### src/rtl/uart_tx_if.sv
// uart_tx_if: byte handshake and per-frame parity controls between a producer and uart_tx.
// Revision 1.0
`default_nettype none

interface uart_tx_if;
  logic [7:0] data_i;
  logic       valid_i;
  logic       ready_o;
  logic       parity_en_i;
  logic       parity_odd_i;

  modport master (
    output data_i,
    output valid_i,
    output parity_en_i,
    output parity_odd_i,
    input  ready_o
  );

  modport slave (
    input  data_i,
    input  valid_i,
    input  parity_en_i,
    input  parity_odd_i,
    output ready_o
  );
endinterface

`default_nettype wire

### src/rtl/uart_tx.sv
// uart_tx: 8-bit UART transmitter, start/8 data LSB first/optional parity/stop, PSCALER*DIV sysclk per bit.
// Revision 1.0
`default_nettype none

module uart_tx #(
  parameter int N       = 8,
  parameter int PSCALER = 1,
  parameter int DIV     = 10
) (
  input  wire logic  sysclk,
  input  wire logic  reset_n,
  uart_tx_if.slave   bus,
  output logic       tx_o,
  output logic       busy_o,
  output logic       done_o
);

  localparam int TW = (DIV > 1) ? $clog2(DIV) : 1;
  localparam logic [N-1:0]  C_PS_LAST  = N'(PSCALER - 1);
  localparam logic [TW-1:0] C_DIV_LAST = TW'(DIV - 1);

  typedef enum logic [2:0] {
    ST_IDLE   = 3'd0,
    ST_START  = 3'd1,
    ST_DATA   = 3'd2,
    ST_PARITY = 3'd3,
    ST_STOP   = 3'd4
  } state_t;

  state_t        state_q;
  logic [N-1:0]  presc_q;
  logic [TW-1:0] tick_q;
  logic [2:0]    idx_q;
  logic [7:0]    data_q;
  logic          par_en_q;
  logic          par_odd_q;
  logic          tx_q;
  logic          ready_q;
  logic          done_q;

  logic          presc_wrap;
  logic          bit_end;
  logic [2:0]    idx_nxt;

  // A single-cycle prescaler never counts; every sysclk is a tick.
  generate
    if (PSCALER == 1) begin : g_presc_bypass
      assign presc_wrap = 1'b1;
    end else begin : g_presc_count
      assign presc_wrap = (presc_q == C_PS_LAST);
    end
  endgenerate

  assign bit_end = presc_wrap && (tick_q == C_DIV_LAST);
  assign idx_nxt = idx_q + 3'd1;

  always_ff @(posedge sysclk) begin
    if (!reset_n) begin
      state_q   <= ST_IDLE;
      presc_q   <= '0;
      tick_q    <= '0;
      idx_q     <= '0;
      data_q    <= '0;
      par_en_q  <= 1'b0;
      par_odd_q <= 1'b0;
      tx_q      <= 1'b1;
      ready_q   <= 1'b1;
      done_q    <= 1'b0;
    end else begin
      done_q <= 1'b0;
      case (state_q)
        ST_IDLE: begin
          if (bus.valid_i) begin
            data_q    <= bus.data_i;
            par_en_q  <= bus.parity_en_i;
            par_odd_q <= bus.parity_odd_i;
            state_q   <= ST_START;
            tx_q      <= 1'b0;
            ready_q   <= 1'b0;
            presc_q   <= '0;
            tick_q    <= '0;
            idx_q     <= '0;
          end
        end

        ST_START, ST_DATA, ST_PARITY, ST_STOP: begin
          if (presc_wrap) begin
            presc_q <= '0;
            tick_q  <= bit_end ? '0 : tick_q + TW'(1);
          end else begin
            presc_q <= presc_q + N'(1);
          end

          if (bit_end) begin
            case (state_q)
              ST_START: begin
                state_q <= ST_DATA;
                idx_q   <= '0;
                tx_q    <= data_q[0];
              end
              ST_DATA: begin
                if (idx_q == 3'd7) begin
                  idx_q <= '0;
                  if (par_en_q) begin
                    state_q <= ST_PARITY;
                    tx_q    <= (^data_q) ^ par_odd_q;
                  end else begin
                    state_q <= ST_STOP;
                    tx_q    <= 1'b1;
                  end
                end else begin
                  idx_q <= idx_nxt;
                  tx_q  <= data_q[idx_nxt];
                end
              end
              ST_PARITY: begin
                state_q <= ST_STOP;
                tx_q    <= 1'b1;
              end
              ST_STOP: begin
                state_q <= ST_IDLE;
                tx_q    <= 1'b1;
                ready_q <= 1'b1;
                done_q  <= 1'b1;
              end
              default: begin
                state_q <= ST_IDLE;
              end
            endcase
          end
        end

        // Unreachable encodings recover to a clean idle line.
        default: begin
          state_q <= ST_IDLE;
          presc_q <= '0;
          tick_q  <= '0;
          idx_q   <= '0;
          tx_q    <= 1'b1;
          ready_q <= 1'b1;
        end
      endcase
    end
  end

  assign bus.ready_o = ready_q;
  assign busy_o      = ~ready_q;
  assign tx_o        = tx_q;
  assign done_o      = done_q;

endmodule

`default_nettype wire

### src/flat_wrapper.sv
// flat-port wrapper written by rule: the top's interface ports become plain ports
module uart_tx_flat 
#(
  parameter int N       = 8,
  parameter int PSCALER = 1,
  parameter int DIV     = 10
)
  (sysclk, reset_n, tx_o, busy_o, done_o, bus_data_i, bus_valid_i, bus_parity_en_i, bus_parity_odd_i, bus_ready_o);
  uart_tx_if bus_i ();
  input  wire logic sysclk;
  input  wire logic reset_n;
  output logic tx_o;
  output logic busy_o;
  output logic done_o;
  input wire logic [$bits(bus_i.data_i)-1:0] bus_data_i;
  input wire logic [$bits(bus_i.valid_i)-1:0] bus_valid_i;
  input wire logic [$bits(bus_i.parity_en_i)-1:0] bus_parity_en_i;
  input wire logic [$bits(bus_i.parity_odd_i)-1:0] bus_parity_odd_i;
  output wire logic [$bits(bus_i.ready_o)-1:0] bus_ready_o;
  assign bus_i.data_i = bus_data_i;
  assign bus_i.valid_i = bus_valid_i;
  assign bus_i.parity_en_i = bus_parity_en_i;
  assign bus_i.parity_odd_i = bus_parity_odd_i;
  assign bus_ready_o = bus_i.ready_o;
  uart_tx #(.N(N), .PSCALER(PSCALER), .DIV(DIV)) u_core (.sysclk(sysclk), .reset_n(reset_n), .bus(bus_i), .tx_o(tx_o), .busy_o(busy_o), .done_o(done_o));
endmodule
### config.mk
export PLATFORM = ihp-sg13g2
export DESIGN_NAME = uart_tx_flat
export DESIGN_NICKNAME = d
export VERILOG_FILES = /design/src/rtl/uart_tx_if.sv /design/src/rtl/uart_tx.sv /design/src/flat_wrapper.sv
export SDC_FILE = /design/constraint.sdc
export NUM_CORES = 1
export LEC_CHECK = 0
export BUFFER_PORTS_ARGS = -buffer_cell sg13g2_buf_2
export CAP_MARGIN = 20
export CORE_MARGIN = 20
export CORE_UTILIZATION = 45
export CTS_BUF_LIST = sg13g2_buf_4 sg13g2_buf_8
export DETAILED_ROUTE_END_ITERATION = 10
export PLACE_DENSITY_LB_ADDON = 0.25
export SLEW_MARGIN = 20
export SYNTH_ARGS = -nofsm -noshare
export SYNTH_HDL_FRONTEND = slang
export SYNTH_SLANG_ARGS = --single-unit
### constraint.sdc
create_clock -name sysclk -period 2.7 [get_ports sysclk]
set_input_delay 0.135 -clock sysclk [delete_from_list [all_inputs] [get_ports sysclk]]
set_output_delay 0.135 -clock sysclk [all_outputs]
set_load 0.01 [all_outputs]
Word level (Yosys, flattened, before mapping)

Cells that the tools add are included.

Add/sub/neg operators: 2
Multipliers: 0
Div/mod/pow operators: 0
Magnitude comparators: 1
Eq/ne operators: 12
Shifts and indexed selects: 0
Multiplexer cells: 26
Bitwise operators: 2
Reduce and logical (&&, ||, !) cells: 10

Operators by type and width:

| kind                                                                     | number |
|---|---|
| 3-bit 2-to-1 mux                                                         | 7 |
| 3-bit one-hot mux with 2 select lines                                    | 3 |
| 3-bit AND reduction                                                      | 5 |
| 3-bit one-hot mux with 3 select lines                                    | 1 |
| 1-bit 2-to-1 mux                                                         | 8 |
| 4-bit 2-to-1 mux                                                         | 2 |
| 4-bit one-hot mux with 2 select lines                                    | 1 |
| 8-bit XOR reduction                                                      | 1 |
| 3-bit by 2-bit == test with 1-bit output (second input constant)         | 2 |
| 3-bit == test (second input constant)                                    | 2 |
| 4-bit by 1-bit adder with 4-bit output (second input constant)           | 1 |
| 4-bit == test (second input constant)                                    | 1 |
| 3-bit by 4-bit < comparator with 1-bit output (second input constant)    | 1 |
| 2-bit by 1-bit inequality test with 1-bit output (second input constant) | 2 |
| 4-bit by 2-bit inequality test with 1-bit output (second input constant) | 1 |
| 1-bit one-hot mux with 2 select lines                                    | 2 |
| 4-bit OR reduction                                                       | 1 |
| 3-bit by 1-bit adder with 3-bit output (second input constant)           | 1 |
| 1-bit binary-select mux with 3-bit select                                | 1 |
| 3-bit by 1-bit == test with 1-bit output (second input constant)         | 1 |
| 3-bit zero test                                                          | 1 |
| 3-bit by 1-bit inequality test with 1-bit output (second input constant) | 1 |
| 3-bit by 2-bit inequality test with 1-bit output (second input constant) | 1 |
| 1-bit one-hot mux with 3 select lines                                    | 1 |
| 5 further kinds                                                          | 5 |

Register bits after elaboration: 23
Latch bits: 0
RAM bits: 0
Bits in read-only memories: 0
Logic and storage cells: 62
Memories: 0

Depth between registers and ports, before layout

Gate-level depths: netlist (run 1).

Depth after elaboration: 7
Gate-level depth with buffers: 6
Depth with buffers taken out: 5

Least setup slack after synthesis (run 1)

No wires, ideal clock.

Kind: register to register
Start: reg u_core.state_q[0]
End: reg u_core.idx_q[2]
Library setup time: 0.123 ns
Data arrival time: 0.845 ns
Slack: 1.732 ns
Cell stages (with the launch flop): 7
Path buffers: 1
Period minus slack after synthesis: 0.968 ns
Cells stage by stage: dfrbpq_1 buf_8 nor2_2 nand3_1 nand4_1 mux2_1 a21oi_1

Word-level cells in the longest chain between the ends: 4

Ends and longest elaborated chain:

| item                                                                         | line                         | source |
|---|---|---|
| from (decl)                                                                  | uart_tx.sv:30                | `state_t state_q;` |
| from (signal assigned)                                                       | uart_tx.sv:59                | `state_q <= ST_IDLE;` |
| from (signal assigned)                                                       | uart_tx.sv:77                | `state_q <= ST_START;` |
| from (signal assigned)                                                       | uart_tx.sv:97                | `state_q <= ST_DATA;` |
| 3-bit by 2-bit == test with 1-bit output (tied with other cells)             | uart_tx.sv:71, uart_tx.sv:95 |  |
| 3-bit one-hot mux with 2 select lines or 4-bit OR reduction (tied branches)  | uart_tx.sv:95, uart_tx.sv:71 |  |
| 3-bit 2-to-1 mux (tied with other cells)                                     | uart_tx.sv:94                | `if (bit_end) begin` |
| 3-bit one-hot mux with 2 select lines or 3-bit AND reduction (tied branches) | -                            |  |
| to (signal assigned)                                                         | uart_tx.sv:112               | `idx_q <= idx_nxt;` |
| to (decl)                                                                    | uart_tx.sv:33                | `logic [2:0] idx_q;` |

Several ways; a longest one is shown, not always the timed one. The select of a mux whose other input is x is not followed.
A chain may end at the register's enable or synchronous reset.

Worst setup path after layout (run 1)

Start: reg u_core.state_q[0]
End: reg u_core.tx_q, in the netlist u_core.tx_o

Word-level cells in the longest chain between the ends: 5

Ends and longest elaborated chain:

| item                                                                      | line                         | source |
|---|---|---|
| 3-bit by 2-bit == test with 1-bit output or 3-bit == test (tied branches) | uart_tx.sv:71, uart_tx.sv:95 |  |
| 2-bit OR reduction (no line)                                              | -                            |  |
| 1-bit one-hot mux with 3 select lines                                     | uart_tx.sv:95                | `case (state_q)` |
| 1-bit 2-to-1 mux                                                          | uart_tx.sv:94                |  |
| 1-bit one-hot mux with 2 select lines                                     | uart_tx.sv:71                | `case (state_q)` |
| to (signal assigned)                                                      | uart_tx.sv:99                | `tx_q <= data_q[0];` |
| to (signal assigned)                                                      | uart_tx.sv:106               | `tx_q <= (^data_q) ^ par_odd_q;` |
| to (signal assigned)                                                      | uart_tx.sv:113               | `tx_q <= data_q[idx_nxt];` |
| to (decl)                                                                 | uart_tx.sv:37                | `logic tx_q;` |

Several ways; a longest one is shown, not always the timed one. The select of a mux whose other input is x is not followed.

==> results.py, run 1 <==
metrics = {
    "grt": {
        "antenna_found_initial": 0,
        "grt_pass1_wl_um": 7063,
        "grt-ovfl-total": 0,
        "grt_pass1_vias": 1158,
        "gr-usage-all-layers_pct": 4.653,
        "grt_max_degree": 9,
    },
    "power": {
        "ir_worst_vdd_uv": 1474,
        "p_leak_uw": 0.1655,
        "p_total_uw": 726.9,
        "p_per_area_nw_per_um2": 245.5,
    },
    "placement": {
        "place.gp.congestion": 0.4934,
        "dpl.hpwl_um": 3356,
        "portBuffers": 16,
        "post-place-ws_ns": 1.461,
    },
    "floorplanning": {
        "rows": 19,
        "core_area_um2": 5447,
        "fp.dieW_um": 116.3,
        "nWellTaps": 0,
        "start_util_pct": 48.07,
        "io_pins": 17,
        "die_h_um": 116.3,
        "dieArea_um2": 13520,
    },
    "timing": {
        "setup_tns_ns": 0,
        "clock_skew_ns": 0.001649,
        "worst_slew_pin_slew_ns": 0.3315,
        "drv_fanout": 0,
        "setup_ws_ns": 1.449,
        "finalSetupViolCount": 0,
        "rsz0062_at_grt": "no",
        "period_minus_slack_ns": 1.251,
        "period_share_pct": 46.35,
        "slew_headroom_pct": 86.78,
        "timing.fmax_mhz": 799.1,
        "drv_slew": 0,
        "finalHoldViolations": 0,
    },
    "synthesis": {
        "synth.avg_cell_area_um2": 15.96,
        "ys.warnings.count": 1,
        "synth_seq_cells": 23,
        "syn_inst": 164,
        "yosysSeqAreaShare_pct": 43.04,
        "syn_area_um2": 2618,
        "synth_cell_types": 27,
        "synth_flop_cell": "dfrbpq_1",
    },
    "layout": {
        "multi_input_area_um2": 1339,
        "final_layout_size_suffix_gt1_share_pct": 11.00,
        "area_delta_synth_final_pct": 13.10,
        "fin_nets": 223,
        "diodes": 0,
        "seq_area_um2": 1127,
        "final_util_pct": 54.36,
        "n_fill_cell": 311,
    },
    "clock_network": {
        "clkLatencyLatePin_ns": 0.19,
        "clkSinkCount": 23,
        "post_cts_resized": 0,
        "h-tree-depth": 2,
        "cts_buffers": 5,
        "cts_buffer_depth": 2,
        "cts_setup_buffers": 0,
        "cts_hold_buffers": 0,
        "clkTransAtPathRegs_ns": 0.04,
        "cts-root-buf": "buf_4",
        "cts_tree": "done",
    },
    "detailed_routing": {
        "firstDrtPassIters": 4,
        "wire_per_inst_um": 20.30,
        "drt_iter0_drc": 78,
        "wl_metal4_um": 90,
        "wl_um": 4242,
        "wl_metal3_um": 1873,
        "via_count": 1155,
        "metal2Wirelength_um": 2278,
        "ant_nets": 0,
        "via_per_inst": 5.526,
        "drc": 0,
    },
    "critical_path": {
        "cp_max_fo": 7,
        "path_class": "flop to flop",
        "startpoint_type": "flop",
        "reg2reg_slack_ns": 1.45,
        "crit_path_top_delay_cell": "dfrbpq_1",
        "crit_chain": "buf_1, buf_1, nand2b_1, nor4_1, a221oi_1, nor4_1, nor4_1",
        "crit_path_max_incr_delay_ns": 0.22,
        "endpoint_kind": "flop",
        "arrival_ns": 1.32,
        "critPathMostFrequentCell": "nor4_1",
        "worstPathRequired_ns": 2.77,
    },
    "min_path": {
        "min_path_type": "primary input to flop",
    },
    "status": {
        "status": "completed",
    },
    "run": {
        "maxCapViolCount": 0,
    },
}
-- cell type report --
class	instances	area share [%]
inverter	10	1.838
clock buffer	5	2.451
tie	23	5.637
multi-input combinational	124	45.22
clock inverter	1	0.1838
sequential	23	38.05
timing repair buffer	23	6.618
-- sequential cells by signal (all words and copies together) (netlist names) --
name                cells
u_core.bus.ready_o      1
u_core.data_q           8
u_core.done_o           1
u_core.idx_q            3
u_core.par_en_q         1
u_core.par_odd_q        1
u_core.state_q          3
u_core.tick_q           4
u_core.tx_o             1
-- per-layer routing --
metal	GRT usage, %	part of all wire [%]	vias to the layer above
Metal1	-	-	653
Metal5	0	0	-
Metal4	0	2.1	0
Metal3	7.500	44	15
Metal2	11.60	54	487
-- critical path: cells and delay by family (launching register included) --
kind / cells / cell delay [ns]
buffers and inverters: 2 / 0.32
AOI/OAI and AO/OA: 1 / 0.15
and+or+nand+nor: 4 / 0.45
DFF: 1 / 0.22
-- cell families after synthesis --
group	after synthesis	share of synthesized area, %
flops	23	43.04
other cells	1	0.2772
mux	13	9.009
compound gates	23	8.729
buf+inv	16	5.544
simple gates	76	26.75
xor+xnor	12	6.653
-- power breakdown --
part	switching, µW	total [µW]	internal (µW)
logic	47.0	95.2	48.2
registers	10.7	491	480
clock network	71.2	141	69.3
total	129	727	598
-- worst paths after layout --
check	start	to	cells past startpoint
min	reset_n	u_core.bus.ready_o	2
min reg2reg	u_core.tx_o	u_core.tx_o	2
max reg2reg	u_core.state_q[0]	u_core.tx_o	7
max	u_core.state_q[0]	u_core.tx_o	7
-- per-stage QoR --
step                      hold slack (ns)  instance area [µm²]  std cells
after floorplan                    0.2956                 2778        186
after global placement             0.3102                 2883        203
after detailed placement           0.3158                 2883        203
after CTS                          0.1137                 2961        209
after global routing               0.1225                 2961        209
final                              0.1212                 2961        209
-- synth_stat cells (5+ instances only) --
master    instances  area [µm²]
xnor2_1           7       101.6
o21ai_1           9       81.65
inv_1            10       54.43
nand2_1           8       58.06
and2_1           17       154.2
xor2_1            5       72.58
a21oi_1           9       81.65
mux2_1           13       235.9
dfrbpq_1         23        1127
nor3_1            7       63.50
nand4_1           5       54.43
nor4_1            6       65.32
nor2_1           11       79.83
nand2b_1          7       63.50
-- cells in the final DEF, fill, tap and decap left out, types with 8 or more instances in the layout --
master | netlist | final
dfrbpq_1 | 23 | 23
buf_2 | 0 | 16
tiehi | 1 | 23
inv_1 | 10 | 11
a21oi_1 | 9 | 9
nand2_1 | 8 | 8
and2_1 | 17 | 17
o21ai_1 | 9 | 9
mux2_1 | 13 | 13
nor2_1 | 11 | 11
No activity file was read; power rests on OpenSTA's default activity.
==> run 2, diff against run 1 <==
==> constraint.sdc (replaced) <==
create_clock -name sysclk -period 1.27 [get_ports sysclk]
set_input_delay 0.0635 -clock sysclk [delete_from_list [all_inputs] [get_ports sysclk]]
set_output_delay 0.0635 -clock sysclk [all_outputs]
set_load 0.01 [all_outputs]
==> results.py, run 2 (synthesized netlist as in run 1, its figures left out) <==
metrics = {
    "detailed_routing": {
        "wl_metal3_um": 1952,
        "wl_um": 4481,
        "wl_metal4_um": 108,
        "via_count": 1203,
        "wire_per_inst_um": 21.14,
        "drc": 0,
        "drt_iter0_drc": 94,
        "metal2Wirelength_um": 2420,
        "via_per_inst": 5.675,
        "firstDrtPassIters": 4,
        "ant_nets": 0,
    },
    "power": {
        "switching_power_uw": 288.2,
        "p_per_area_nw_per_um2": 522.4,
        "p_total_uw": 1564,
        "p_clk_share_pct": 19.8,
        "power.internal_uw": 1276,
        "power_frac_comb_pct": 13.5,
        "ir_worst_vdd_uv": 4530,
        "power_frac_seq_pct": 66.7,
        "p_leak_uw": 0.1646,
        "switching_share_pct": 18.43,
    },
    "floorplanning": {
        "core_area_um2": 5447,
        "rows": 19,
        "nWellTaps": 0,
        "dieArea_um2": 13520,
        "io_pins": 17,
        "fp.dieW_um": 116.3,
        "die_h_um": 116.3,
        "start_util_pct": 48.07,
    },
    "timing": {
        "period_minus_slack_ns": 1.178,
        "period_share_pct": 92.75,
        "finalSetupViolCount": 0,
        "setup_ws_ns": 0.09208,
        "finalHoldViolations": 0,
        "worst_slew_pin_slew_ns": 0.2934,
        "slew_headroom_pct": 88.30,
        "drv_slew": 0,
        "drv_fanout": 0,
        "clock_skew_ns": 0.007747,
        "rsz0062_at_grt": "no",
        "setup_tns_ns": 0,
        "timing.fmax_mhz": 849.0,
    },
    "critical_path": {
        "worstPathRequired_ns": 1.33,
        "crit_path_max_incr_delay_ns": 0.27,
        "crit_path_top_delay_cell": "dfrbpq_1",
        "endpoint_kind": "flop",
        "cp_max_fo": 8,
        "crit_chain": "inv_1, nand4_1, nand4_1, mux2_1, a21oi_1",
        "path_class": "flop to flop",
        "critPathMostFrequentCell": "nand4_1",
        "arrival_ns": 1.24,
        "path_buf_inv": 1,
        "cpLargestDelayFamily": "simple AND/OR/NAND/NOR gates",
        "startpoint_type": "flop",
    },
    "placement": {
        "dpl.hpwl_um": 3545,
        "place.gp.congestion": 0.4911,
        "portBuffers": 16,
        "dp.cells": 206,
        "post-place-ws_ns": 0.1227,
    },
    "layout": {
        "regMostFlops": "u_core.data_q",
        "fin_nets": 226,
        "layout.cells.non_filler": 212,
        "final_util_pct": 54.96,
        "diodes": 0,
        "n_fill_cell": 315,
        "reg.largest.list": "u_core.data_q: 8 flops, u_core.tick_q: 4 flops",
        "final_layout_size_suffix_gt1_share_pct": 12.26,
        "largest_reg_flops": 8,
        "layout_common_cells": "23 x dfrbpq_1, 23 x tiehi, 18 x buf_2, 17 x and2_1, 13 x mux2_1",
        "area_delta_synth_final_pct": 14.35,
    },
    "clock_network": {
        "clkSinkCount": 23,
        "clkTransAtPathRegs_ns": 0.04,
        "cts_tree": "done",
        "h-tree-depth": 2,
        "cts_buffer_depth": 2,
        "cts_hold_buffers": 0,
        "clkLatencyLatePin_ns": 0.20,
        "cts-root-buf": "buf_4",
        "cts_buffers": 5,
    },
    "grt": {
        "gr-usage-all-layers_pct": 4.885,
        "grt_pass1_vias": 1216,
        "grt-ovfl-total": 0,
        "antenna_found_initial": 0,
        "grt_max_degree": 9,
        "grt_pass1_wl_um": 7394,
    },
    "min_path": {
        "min_path_type": "primary input to flop",
    },
    "run": {
        "maxCapViolCount": 0,
    },
    "status": {
        "status": "completed",
    },
}
run 2: timing repair:
item | CTS | global route
gates resized for setup | 0 | 2
setup buffers | 0 | 0
endpoints found under the hold margin | 0 | 0
endpoints found under the setup margin | 0 | 1
run 2: worst register-to-register path: cells and delay by family, from the launching register on:
kind	cells	stage delay, ns
and+or+nand+nor	2	0.34
muxes	1	0.19
buffers and inverters	1	0.15
AOI/OAI and AO/OA	1	0.08
DFF	1	0.27
run 2: final timing paths:
check,startpoint,end,slack (ns),cells after the start
min,reset_n,u_core.bus.ready_o,0.07,2
max,u_core.state_q[1],u_core.idx_q[2],0.09,5
min reg2reg,u_core.tx_o,u_core.tx_o,0.33,2
max reg2reg,u_core.state_q[1],u_core.idx_q[2],0.09,5
run 2: stage by stage:
step	instance area (µm²)	hold WS, ns
6_report	2994	0.07485
5_1_grt	2994	0.08050
4_1_cts	2987	0.07638
3_5_place_dp	2908	0.2825
3_3_place_gp	2908	0.2779
2_1_floorplan	2778	0.2241
run 2: routing by layer:
metal   part of all wire, %  up-vias  track usage, %
Metal3                   44       25           7.422
Metal1                    -      658               -
Metal4                  2.4        0               0
Metal2                   54      520           12.79
Metal5                    0        -               0
run 2: area by class of cell:
type	count	area, µm²	share of cell area (%)
Clock buffer	5	72.58	2.424
Clock inverter	1	5.443	0.1818
Inverter	10	54.43	1.818
Multi-Input combinational cell	124	1339	44.73
Sequential cell	23	1127	37.64
Tie cell	23	166.9	5.576
Timing Repair Buffer	26	228.6	7.636
run 2: power by group through the flow:
stage	Clock (µW)	Sequential (µW)	Combinational, µW
after floorplan	0	1050	165
after global placement	0	1060	198
after detailed placement	0	1060	205
after CTS	320	1040	206
after global routing	349	1050	231
final	310	1040	210
==> run 3, diff against run 2 <==
--- a/config.mk
+++ b/config.mk
@@ -6,11 +6,11 @@
 export NUM_CORES = 1
 export LEC_CHECK = 0
 export BUFFER_PORTS_ARGS = -buffer_cell sg13g2_buf_2
-export CAP_MARGIN = 20
 export CORE_MARGIN = 20
 export CORE_UTILIZATION = 45
 export CTS_BUF_LIST = sg13g2_buf_4 sg13g2_buf_8
 export DETAILED_ROUTE_END_ITERATION = 10
+export HOLD_SLACK_MARGIN = 0.08
 export PLACE_DENSITY_LB_ADDON = 0.25
 export SLEW_MARGIN = 20
 export SYNTH_ARGS = -nofsm -noshare
==> results.py, run 3 (synthesized netlist as in run 1, its figures left out) <==
metrics = {
    "critical_path": {
        "crit_path_max_incr_delay_ns": 0.34,
        "startpoint_type": "primary input",
        "cp_max_fo": 8,
        "reg2reg_to": "u_core.idx_q[2]",
        "path_buf_inv": 2,
        "endpoint_kind": "flop",
        "worstPathRequired_ns": 1.34,
        "arrival_ns": 1.27,
        "cpLargestDelayFamily": "simple AND/OR/NAND/NOR gates",
        "critPathMostFrequentCell": "nor4_1",
        "crit_chain": "dlygate4sd3_1, buf_2, nand2b_1, nor4_2, a221oi_1, nor4_1, nor4_1",
        "rr_worst_depth": 5,
        "reg2reg_slack_ns": 0.10,
        "r2r-start": "u_core.state_q[1]",
        "crit_path_top_delay_cell": "dlygate4sd3_1",
        "path_class": "primary input to flop",
    },
    "min_path": {
        "hold_end": "u_core.data_q[3]",
        "min_path_type": "primary input to flop",
        "hold_start": "bus_data_i[3]",
        "whs_path_depth": 3,
    },
    "clock_network": {
        "clkLatencyLatePin_ns": 0.20,
        "cts_buffer_depth": 2,
        "cts_buffers": 5,
        "cts_tree": "done",
        "clkSinkCount": 23,
        "h-tree-depth": 2,
        "cts-root-buf": "buf_4",
        "clkTransAtPathRegs_ns": 0.05,
    },
    "detailed_routing": {
        "wire_per_inst_um": 21.17,
        "via_count": 1219,
        "drt_iter0_drc": 109,
        "firstDrtPassIters": 4,
        "wl_um": 4530,
        "ant_nets": 0,
        "drc": 0,
        "via_per_inst": 5.696,
    },
    "floorplanning": {
        "core_area_um2": 5447,
        "start_util_pct": 48.07,
        "die_h_um": 116.3,
        "nWellTaps": 0,
        "dieArea_um2": 13520,
        "io_pins": 17,
        "fp.dieW_um": 116.3,
        "rows": 19,
    },
    "grt": {
        "grt_pass1_vias": 1216,
        "grt-ovfl-total": 0,
        "antenna_found_initial": 0,
        "gr-usage-all-layers_pct": 4.878,
        "grt_max_degree": 9,
        "grt_pass1_wl_um": 7387,
    },
    "timing": {
        "finalHoldViolations": 0,
        "worst_slew_pin_slew_ns": 0.2942,
        "period_minus_slack_ns": 1.196,
        "period_share_pct": 94.17,
        "setup_tns_ns": 0,
        "finalSetupViolCount": 0,
        "slew_headroom_pct": 88.27,
        "timing.fmax_mhz": 836.1,
        "clock_skew_ns": 0.007751,
        "drv_fanout": 0,
        "drv_slew": 0,
        "fin_hold_ws_ns": 0.1263,
        "rsz0062_at_grt": "no",
    },
    "placement": {
        "portBuffers": 16,
        "place.gp.congestion": 0.4911,
        "dpl.hpwl_um": 3545,
    },
    "layout": {
        "diodes": 0,
        "reg.largest.list": "u_core.data_q: 8 flops, u_core.tick_q: 4 flops",
        "layout_common_cells": "23 x dfrbpq_1, 23 x tiehi, 18 x buf_2, 17 x and2_1, 13 x mux2_1",
        "seq_area_um2": 1127,
        "final_layout_size_suffix_gt1_share_pct": 12.62,
        "multi_input_area_um2": 1350,
        "fin_nets": 228,
        "n_fill_cell": 312,
        "regMostFlops": "u_core.data_q",
        "final_util_pct": 55.60,
        "area_delta_synth_final_pct": 15.66,
        "largest_reg_flops": 8,
    },
    "run": {
        "maxCapViolCount": 0,
    },
    "power": {
        "p_leak_uw": 0.1632,
        "p_per_area_nw_per_um2": 517.1,
        "ir_worst_vdd_uv": 4529,
    },
    "status": {
        "status": "completed",
    },
}
run 3: cell types whose count changed in the layout (fill, tap and decap cells not counted):
cell / before / now
nor4_2: 1 / 2
dlygate4sd3_1: 0 / 1
buf_1: 7 / 8
nor4_1: 6 / 5
run 3: final cells by class:
| cell class | count | area share [%] |
|---|---|---|
| multi-input cells | 124 | 44.58 |
| tie cells | 23 | 5.512 |
| inverters | 10 | 1.797 |
| repair buffers | 28 | 8.328 |
| flip-flops and latches | 23 | 37.21 |
| clock inverters | 1 | 0.1797 |
| clock buffers | 5 | 2.397 |
run 3: timing repair:
| action | CTS | global route |
|---|---|---|
| gates resized for setup | 0 | 3 |
| setup buffers | 0 | 1 |
| hold buffers | 1 | 0 |
| setup endpoints to repair | 0 | 1 |
| endpoints found under the hold margin | 1 | 0 |
run 3: how the worst max path moves through the flow:
| stage | start | end | slack, ns | cells after the start |
|---|---|---|---|---|
| 3_5_place_dp | u_core.state_q[1] | u_core.tx_o | 0.12 | 6 |
| 5_1_grt | u_core.tick_q[0] | u_core.tx_o | 0.002 | 5 |
| 6_report | reset_n | u_core.tx_o | 0.07 | 7 |
| 3_3_place_gp | u_core.state_q[0] | u_core.tx_o | 0.13 | 6 |
| 4_1_cts | reset_n | u_core.tx_o | 0.07 | 7 |
| 2_1_floorplan | u_core.state_q[0] | u_core.idx_q[2] | 0.30 | 6 |
run 3: stage by stage:
| stage | cell area (µm²) | cells | total power (µW) | setup WS [ns] |
|---|---|---|---|---|
| finish | 3028 | 214 | 1566 | 0.07400 |
| global route | 3028 | 214 | 1631 | 0.002311 |
| CTS | 3003 | 213 | 1572 | 0.07269 |
| detailed placement | 2908 | 206 | 1262 | 0.1227 |
| global placement | 2908 | 206 | 1254 | 0.1251 |
| floorplan | 2778 | 186 | 1215 | 0.3017 |
run 3: per-layer routing:
metal	GRT usage (%)	part of all wire (%)	wire (µm)
Metal5	0	0	0
Metal4	0	2.7	121
Metal3	7.396	43	1946
Metal2	12.79	54	2462
run 3: report_power, final:
group | switching [µW] | internal [µW]
Combinational | 104 | 109
Clock | 161 | 148
Sequential | 23.1 | 1020
Total | 288 | 1280
run 3: worst reg2reg max path, delay by kind of cell (launching register included):
kind                   cells  stage delay, ns
AND/OR/NAND/NOR            2            0.35
flip-flops                 1            0.27
multiplexers               1            0.19
buffers and inverters      1            0.15
AO/OA/AOI/OAI              1            0.08
